File: src/rtl/rx_control.sv
`default_nettype none
// ============================================================================
// Module  : rx_control
// Desc    : JESD204B receive link control - CGS, SYNC~ generation, ILA
//           tracking and user-data gating. Optional macro
//           RX_SYNC_ERR_REPORT_EN adds SYNC~ error reporting in DATA.
// Rev     : 1.0 - initial release
// ============================================================================
module rx_control #(
  parameter int K_CNT_MIN  = 4,
  parameter int ERR_THRESH = 3
) (
  input  logic       clk,
  input  logic       rst_n,
  input  logic       frame_clk,
  input  logic       lmfc_clk,
  input  logic       i_link_reset,
  input  logic [7:0] i_octet,
  input  logic       i_is_k,
  input  logic       i_code_err,
  input  logic [7:0] i_ila_multiframe_length,
  output logic       o_sync_n,
  output logic [1:0] o_rx_state,
  output logic       o_ila_active,
  output logic       o_data_valid
);

  typedef enum logic [1:0] {
    CGS_INIT  = 2'd0,
    CGS_CHECK = 2'd1,
    ILA       = 2'd2,
    DATA      = 2'd3
  } state_t;

  localparam logic [2:0] c_k_last   = 3'(K_CNT_MIN - 1);
  localparam logic [1:0] c_err_last = 2'(ERR_THRESH - 1);

  state_t     r_state;
  state_t     w_next_state;
  logic [2:0] r_k_cnt;
  logic [1:0] r_err_cnt;
  logic [8:0] r_mf_cnt;
  logic       r_sync_ok;
  logic       w_is_k;
  logic       w_is_r;
  logic       w_is_a;
  logic [8:0] w_len_p1;
  logic       w_sync_n_next;
  logic       w_data_sync_n;

  // A code error disqualifies the octet from being any control character
  assign w_is_k   = i_is_k & ~i_code_err & (i_octet == 8'hBC);
  assign w_is_r   = i_is_k & ~i_code_err & (i_octet == 8'h1C);
  assign w_is_a   = i_is_k & ~i_code_err & (i_octet == 8'h7C);
  assign w_len_p1 = {1'b0, i_ila_multiframe_length} + 9'd1;

  always_comb begin
    w_next_state = r_state;
    if (i_link_reset) begin
      w_next_state = CGS_INIT;
    end else if ((r_state != CGS_INIT) && i_code_err && (r_err_cnt == c_err_last)) begin
      w_next_state = CGS_INIT;
    end else begin
      case (r_state)
        CGS_INIT: begin
          if (w_is_k && (r_k_cnt == c_k_last)) w_next_state = CGS_CHECK;
        end
        CGS_CHECK: begin
          if (r_sync_ok && w_is_r) w_next_state = ILA;
        end
        ILA: begin
          if (w_is_k) begin
            w_next_state = CGS_INIT;
          end else if (w_is_a && ((r_mf_cnt + 9'd1) == w_len_p1)) begin
            w_next_state = DATA;
          end
        end
        default: w_next_state = r_state;
      endcase
    end
  end

`ifdef RX_SYNC_ERR_REPORT_EN
  logic r_rpt;
  logic r_rpt_half;
  logic w_rpt_next;
  logic w_rpt_half_next;

  // Report window closes on the second frame_clk pulse after the error octet
  always_comb begin
    w_rpt_next      = 1'b0;
    w_rpt_half_next = 1'b0;
    if ((r_state == DATA) && (w_next_state == DATA)) begin
      if (r_rpt) begin
        w_rpt_next      = ~(frame_clk & r_rpt_half);
        w_rpt_half_next = r_rpt_half | frame_clk;
      end else if (i_code_err) begin
        w_rpt_next = 1'b1;
      end
    end
  end

  assign w_data_sync_n = ~w_rpt_next;
`else
  logic w_unused_frame;
  assign w_unused_frame = frame_clk;
  assign w_data_sync_n  = 1'b1;
`endif

  always_comb begin
    case (w_next_state)
      CGS_CHECK: w_sync_n_next = (r_state == CGS_CHECK) & (r_sync_ok | lmfc_clk);
      ILA:       w_sync_n_next = 1'b1;
      DATA:      w_sync_n_next = w_data_sync_n;
      default:   w_sync_n_next = 1'b0;
    endcase
  end

  always_ff @(posedge clk or negedge rst_n) begin
    if (!rst_n) begin
      r_state      <= CGS_INIT;
      r_k_cnt      <= 3'd0;
      r_err_cnt    <= 2'd0;
      r_mf_cnt     <= 9'd0;
      r_sync_ok    <= 1'b0;
      o_sync_n     <= 1'b0;
      o_rx_state   <= 2'd0;
      o_ila_active <= 1'b0;
      o_data_valid <= 1'b0;
`ifdef RX_SYNC_ERR_REPORT_EN
      r_rpt        <= 1'b0;
      r_rpt_half   <= 1'b0;
`endif
    end else begin
      r_state <= w_next_state;

      if (i_link_reset || (r_state != CGS_INIT) || (w_next_state != CGS_INIT)) begin
        r_k_cnt <= 3'd0;
      end else if (w_is_k) begin
        r_k_cnt <= (r_k_cnt == 3'd7) ? 3'd7 : r_k_cnt + 3'd1;
      end else begin
        r_k_cnt <= 3'd0;
      end

      if ((r_state == CGS_INIT) || (w_next_state == CGS_INIT)) begin
        r_err_cnt <= 2'd0;
      end else if (i_code_err) begin
        r_err_cnt <= r_err_cnt + 2'd1;
      end else begin
        r_err_cnt <= 2'd0;
      end

      if ((r_state != ILA) || (w_next_state != ILA)) begin
        r_mf_cnt <= 9'd0;
      end else if (w_is_a) begin
        r_mf_cnt <= r_mf_cnt + 9'd1;
      end

      if ((r_state != CGS_CHECK) || (w_next_state != CGS_CHECK)) begin
        r_sync_ok <= 1'b0;
      end else if (lmfc_clk) begin
        r_sync_ok <= 1'b1;
      end

`ifdef RX_SYNC_ERR_REPORT_EN
      r_rpt      <= w_rpt_next;
      r_rpt_half <= w_rpt_half_next;
`endif

      o_sync_n     <= w_sync_n_next;
      o_rx_state   <= w_next_state;
      o_ila_active <= (w_next_state == ILA);
      o_data_valid <= (w_next_state == DATA);
    end
  end

endmodule
`default_nettype wire

File: config.mk
export PLATFORM = ihp-sg13g2
export DESIGN_NAME = rx_control
export DESIGN_NICKNAME = d
export VERILOG_FILES = /design/src/rtl/rx_control.sv
export SDC_FILE = /design/constraint.sdc
export NUM_CORES = 1
export LEC_CHECK = 0
export BUFFER_PORTS_ARGS = -buffer_cell sg13g2_buf_2
export CORE_UTILIZATION = 25
export DETAILED_ROUTE_END_ITERATION = 10
export SLEW_MARGIN = 20
export SYNTH_ARGS = -nofsm -noshare
export SYNTH_HDL_FRONTEND = slang
export SYNTH_SLANG_ARGS = --single-unit
export TNS_END_PERCENT = 100
File: constraint.sdc
create_clock -name clk -period 1.8 [get_ports clk]
set_input_delay 0.36 -clock clk [delete_from_list [all_inputs] [get_ports clk]]
set_output_delay 0.36 -clock clk [all_outputs]
set_load 0.005 [all_outputs]
==> impl_metrics.env, run 1 <==
export IMPL_cts_sinks=20
export IMPL_rsz0062_at_grt="no"
export IMPL_setup_viol=0
export IMPL_yosys_top_cells_area="dfrbpq_1 (40%), xor2_1 (8.2%), xnor2_1 (5.9%)"
export IMPL_yosys_register_bits=20
export IMPL_path_max_fanout=6
export IMPL_grt_busiest_layer="Metal2"
export IMPL_die_width_um=134.6
export IMPL_yosys_warnings=1
export IMPL_min_delay_path_depth=1
export IMPL_r2r_end="r_mf_cnt[3]"
export IMPL_first_pass_iters=4
export IMPL_io_pins=28
export IMPL_die_area_um2=18110
export IMPL_fin_skew_ps=4.671
export IMPL_taps=0
export IMPL_synth_distinct_cells=30
export IMPL_period_minus_slack_ps=1476
export IMPL_drv_cap=0
export IMPL_yosysTopAreaCellShare=0.3953
export IMPL_grt_pass1_wl_mm=7.214
export IMPL_via_count=1163
export IMPL_gr_usage_metal3=0.05894
export IMPL_placementRows=25
export IMPL_ys_seq_area_frac=0.3953
export IMPL_hold_buffers=0
export IMPL_layout_nets=217
export IMPL_antenna_found_initial=0
export IMPL_worst_hold_path_endpoint="r_err_cnt[1]"
export IMPL_final_antenna_net_count=0
export IMPL_clk_pin_slew_ps=40
export IMPL_metal4_usage=0
export IMPL_cp_arrival_ps=1540
export IMPL_synth_flop_cell="dfrbpq_1"
export IMPL_viasPerCell=6.057
export IMPL_leakagePower_nw=416.5
export IMPL_grt_usage=0.03503
export IMPL_use_metal2=0.08385
export IMPL_hp_start="r_err_cnt[1]"
export IMPL_ir_drop_v=0.004137
export IMPL_drive_gt1_frac=0.1875
export IMPL_post_synth_cell_area_avg_um2=15.59
export IMPL_cts_max_path_buffers=2
export IMPL_htree_num_levels=2
export IMPL_initial_utilization=0.2652
export IMPL_place_congestion=0.4633
export IMPL_crit_type="primary input to flip-flop"
export IMPL_startpoint="i_ila_multiframe_length[1]"
export IMPL_netlist_area_um2=2478
export IMPL_r2r_worst_path_cells=7
export IMPL_max_freq_mhz=677.7
export IMPL_finalHoldViolCount=0
export IMPL_tightest_slew_ps=231.2
export IMPL_grt_pass1_vias=1246
export IMPL_io_buffers=26
export IMPL_power_density_nw_per_um2=308.8
export IMPL_drv_slew=0
export IMPL_grt_overflow_total=0
export IMPL_cp_end_kind="flip-flop"
export IMPL_drt_iter0_markers=69
export IMPL_startpoint_type="primary input"
export IMPL_fin_setup_tns_ps=0
export IMPL_synth_top_area_cell="dfrbpq_1"
export IMPL_cts_buffers=5
export IMPL_outcome="finished clean"
export IMPL_cts_tree="built"
export IMPL_grt_max_degree=9
export IMPL_postCtsSetupRepairBufs=0
export IMPL_drt_wl_total_mm=4.640
export IMPL_clk_latency_ps=190
export IMPL_fin_crit_sh=0.8198
export IMPL_fin_hold_ws_ps=277.2
export IMPL_design_core_area_um2=9344
export IMPL_route_detailed_drc=0
export IMPL_syn_to_final_growth_pct=11.64
export IMPL_wl_per_cell_um=24.17
export IMPL_diodes=0
export IMPL_r2r_setup_slack_ps=340
export IMPL_syn_instance_count=159
export IMPL_drv_fanout=0
export IMPL_required_ps=1860
export IMPL_min_path_type="flip-flop to flip-flop"
export IMPL_dp_hpwl_mm=3.833
export IMPL_reg2reg_from="r_mf_cnt[0]"
export IMPL_clockRootBuffer="buf_4"
export IMPL_cts_repair_resized=0
export IMPL_max_slew_margin_rel=0.9078
export IMPL_synth_net_count=182
export IMPL_fp_dieH_um=134.6
cells in the final DEF, fill, tap and decap left out:
master	n
buf_2	26
dfrbpq_1	20
nor3_1	15
nand2_1	14
xor2_1	14
a21oi_1	10
xnor2_1	10
nor2_1	9
inv_1	8
and4_1	6
nand4_1	6
buf_1	6
nor4_1	5
nand2b_1	5
o21ai_1	5
buf_4	5
nand3b_1	4
nand3_1	4
and3_1	3
or2_1	2
a21o_1	2
a22oi_1	2
nor4_2	2
a221oi_1	2
or3_1	2
and4_2	1
and3_2	1
or4_2	1
nor2b_1	1
and2_1	1
cell type report:
cell class,instances,area [um^2]
timing repair buffer,32,279.4
fill,648,6577
multi-input combinational,127,1392
clock buffer,5,72.58
sequential,20,979.8
inverter,8,43.55
power by group:
part | internal (W) | switching, W | total, W
Combinational | 0.0000254 | 0.0000302 | 0.0000556
Clock | 0.000102 | 0.0000970 | 0.000199
Sequential | 0.000599 | 0.00000000672 | 0.000599
Total | 0.000727 | 0.000127 | 0.000854
flip-flops by register name, indices dropped and copies added (netlist names):
register      flops
r_k_cnt           3
o_ila_active      1
r_err_cnt         2
o_sync_n          1
r_state           2
o_data_valid      1
r_mf_cnt          9
r_sync_ok         1
critical path, cell delays in order:
cell     delay [ps]
buf_2            80
and4_1          260
xnor2_1         120
xnor2_1         140
nor4_1          160
and4_1          200
buf_1           150
nor3_1           80
metrics by stage:
stage,cells,util,total power [W],worst slack (ps),cell area (um^2)
floorplan,159,-,0.0006312,415.3,2478
global placement,187,0.2884,0.0006618,125.6,2694
detailed placement,187,0.2884,0.0006625,127.0,2694
CTS,192,0.2961,0.0008590,301.7,2767
global route,192,0.2961,0.0008787,181.9,2767
finish,192,0.2961,0.0008544,324.4,2767
logic make-up after synthesis:
kind of cell,after synthesis,synth area share
buf+inv,12,0.04319
xor+xnor,24,0.1406
flops,20,0.3953
simple gates,82,0.3353
compound gates,21,0.08562
cells in the mapped netlist, types with 2 or more instances:
cell,n
nand2_1,14
o21ai_1,5
a22oi_1,2
nand4_1,6
nor3_1,15
and3_1,3
and4_1,6
nor4_1,5
nand3b_1,4
buf_8,2
xnor2_1,10
nand3_1,4
dfrbpq_1,20
xor2_1,14
or2_1,2
a21oi_1,10
nand2b_1,5
a221oi_1,2
or3_1,2
inv_1,8
nor2_1,9
a21o_1,2
nor4_2,2
metal layers:
metal,vias up,wire (um),part of all wire
Metal1,653,-,-
Metal2,503,2465,0.53
Metal3,7,2160,0.47
Metal4,0,14,0.0030
Metal5,-,0,0
how the worst max path moves through the flow:
stage | to | slack [ps] | cells past startpoint
after floorplan | r_mf_cnt[1] | 420 | 8
after global placement | o_data_valid | 130 | 7
after detailed placement | o_data_valid | 130 | 7
after CTS | o_data_valid | 300 | 7
after global routing | o_data_valid | 180 | 7
final | r_mf_cnt[3] | 320 | 8
Note: power is estimated with default switching activity, not from simulation.
==> run 2, diff against run 1 <==
Clock period 1.8 ns to 1.2 ns, I/O delays scaled along.
==> impl_metrics.env, run 2 (synthesis gave the netlist of run 1 again) <==
export IMPL_io_pins=28
export IMPL_clk_latency_ps=180
export IMPL_min_path_type="primary input to flip-flop"
export IMPL_place_inst=248
export IMPL_max_slew_margin_rel=0.9084
export IMPL_htree_num_levels=2
export IMPL_place_congestion=0.4934
export IMPL_worst_hold_path_endpoint="r_err_cnt[1]"
export IMPL_r2r_setup_slack_ps=-170
export IMPL_dp_hpwl_mm=4.345
export IMPL_leakagePower_nw=375.7
export IMPL_outcome="finished with violations"
export IMPL_dr_wl_metal4_um=21
export IMPL_grt_usage=0.04282
export IMPL_path_max_fanout=7
export IMPL_initial_utilization=0.2652
export IMPL_cp_end_kind="flip-flop"
export IMPL_cts_buffers=5
export IMPL_startpoint_type="flip-flop"
export IMPL_reg2reg_from="r_mf_cnt[3]"
export IMPL_fp_dieH_um=134.6
export IMPL_finalPower_w=0.001307
export IMPL_final_antenna_net_count=0
export IMPL_cts_tree="built"
export IMPL_min_delay_path_depth=3
export IMPL_rsz0062_at_grt="yes"
export IMPL_hold_buffers=0
export IMPL_ir_drop_v=0.002208
export IMPL_cts_max_path_buffers=2
export IMPL_violations="negative setup slack"
export IMPL_power_density_nw_per_um2=371.2
export IMPL_wl_per_cell_um=21.41
export IMPL_clockRootBuffer="buf_4"
export IMPL_drive_gt1_frac=0.2481
export IMPL_cp_arrival_ps=1440
export IMPL_first_pass_iters=4
export IMPL_layout_common_cells="buf_1 (67), buf_2 (28), dfrbpq_1 (17)"
export IMPL_fin_crit_sh=1.140
export IMPL_grt_pass1_vias=1500
export IMPL_setup_viol=12
export IMPL_drt_iter0_markers=74
export IMPL_largestRegisters="r_mf_cnt: 9 flops, r_k_cnt: 3 flops"
export IMPL_startpoint="r_mf_cnt[3]"
export IMPL_viasPerCell=5.439
export IMPL_clk_pin_slew_ps=40
export IMPL_diodes=0
export IMPL_syn_to_final_growth_pct=42.09
export IMPL_largest_register_ff_count=9
export IMPL_io_buffers=26
export IMPL_finalHoldViolCount=0
export IMPL_drv_fanout=0
export IMPL_grt_max_degree=9
export IMPL_via_count=1425
export IMPL_fin_cells=262
export IMPL_die_width_um=134.6
export IMPL_fin_ws_ps=-168.1
export IMPL_dp_slack_ps=-261.6
export IMPL_route_detailed_drc=0
export IMPL_grt_pass1_wl_mm=8.805
export IMPL_design_core_area_um2=9344
export IMPL_r2r_worst_path_cells=8
export IMPL_drv_slew=0
export IMPL_wl_metal2_mm=3.079
export IMPL_cts_sinks=20
export IMPL_drt_wl_total_mm=5.610
export IMPL_crit_type="flip-flop to flip-flop"
export IMPL_layout_nets=287
export IMPL_final_common_cell="buf_1"
export IMPL_top_register="r_mf_cnt"
export IMPL_placementRows=25
export IMPL_die_area_um2=18110
export IMPL_taps=0
export IMPL_tightest_slew_ps=229.7
export IMPL_metal3WireLength_mm=2.509
export IMPL_required_ps=1270
export IMPL_grt_overflow_total=0
export IMPL_max_freq_mhz=731.0
export IMPL_drv_cap=0
export IMPL_fin_skew_ps=1.004
export IMPL_r2r_end="r_mf_cnt[3]"
export IMPL_period_minus_slack_ps=1368
export IMPL_antenna_found_initial=0
export IMPL_hp_start="i_code_err"
-- run 2: worst max-delay path, stage by stage, from the launching register on --
cell and delay, ps:
dfrbpq_2 210, buf_1 80, and4_2 210, and3_2 170, a221oi_1 80, nor3_1 120, and4_2 240, buf_8 110
nor3_2 30
-- run 2: timing repair --
item | in CTS | in global routing
pin swaps | 18 | 16
setup endpoints to repair | 14 | 17
setup buffers | 7 | 2
gates resized for setup | 16 | 9
-- run 2: worst max-delay path by stage --
stage,to,slack (ps),depth (start not counted)
after floorplan,r_mf_cnt[1],-20,8
after global placement,r_mf_cnt[0],-250,8
after detailed placement,o_ila_active,-260,9
after CTS,r_mf_cnt[8],-150,8
after global routing,o_ila_active,-270,8
final,r_mf_cnt[3],-170,8
-- run 2: layer usage --
metal / GRT usage / share of wire / vias up
Metal1: - / - / 793
Metal2: 0.1075 / 0.55 / 625
Metal3: 0.06827 / 0.45 / 7
Metal4: 0 / 0.0037 / 0
Metal5: 0 / 0 / -
-- run 2: where the power goes --
group	internal [W]	total, W	switching [W]
Clock	0.000153	0.000298	0.000145
Sequential	0.000899	0.000899	0.00000000988
Combinational	0.0000547	0.000110	0.0000550
-- run 2: layout make-up --
cell class	count	area, um^2
Inverter	8	43.55
Clock buffer	5	72.58
Sequential cell	20	985.2
Multi-Input combinational cell	127	1520
Timing Repair Buffer	102	899.9
Fill cell	630	5822
-- run 2: metrics by stage --
stage                     hold slack, ps  instance area (um^2)  TNS (ps)  utilization
after floorplan                    236.2                  2500    -216.5            -
after global placement             251.5                  3193     -3817       0.3417
after detailed placement           254.5                  3193     -3914       0.3417
after CTS                          229.6                  3418     -1629       0.3658
after global routing               205.3                  3522     -3124       0.3769
final                              210.6                  3522     -1896       0.3769
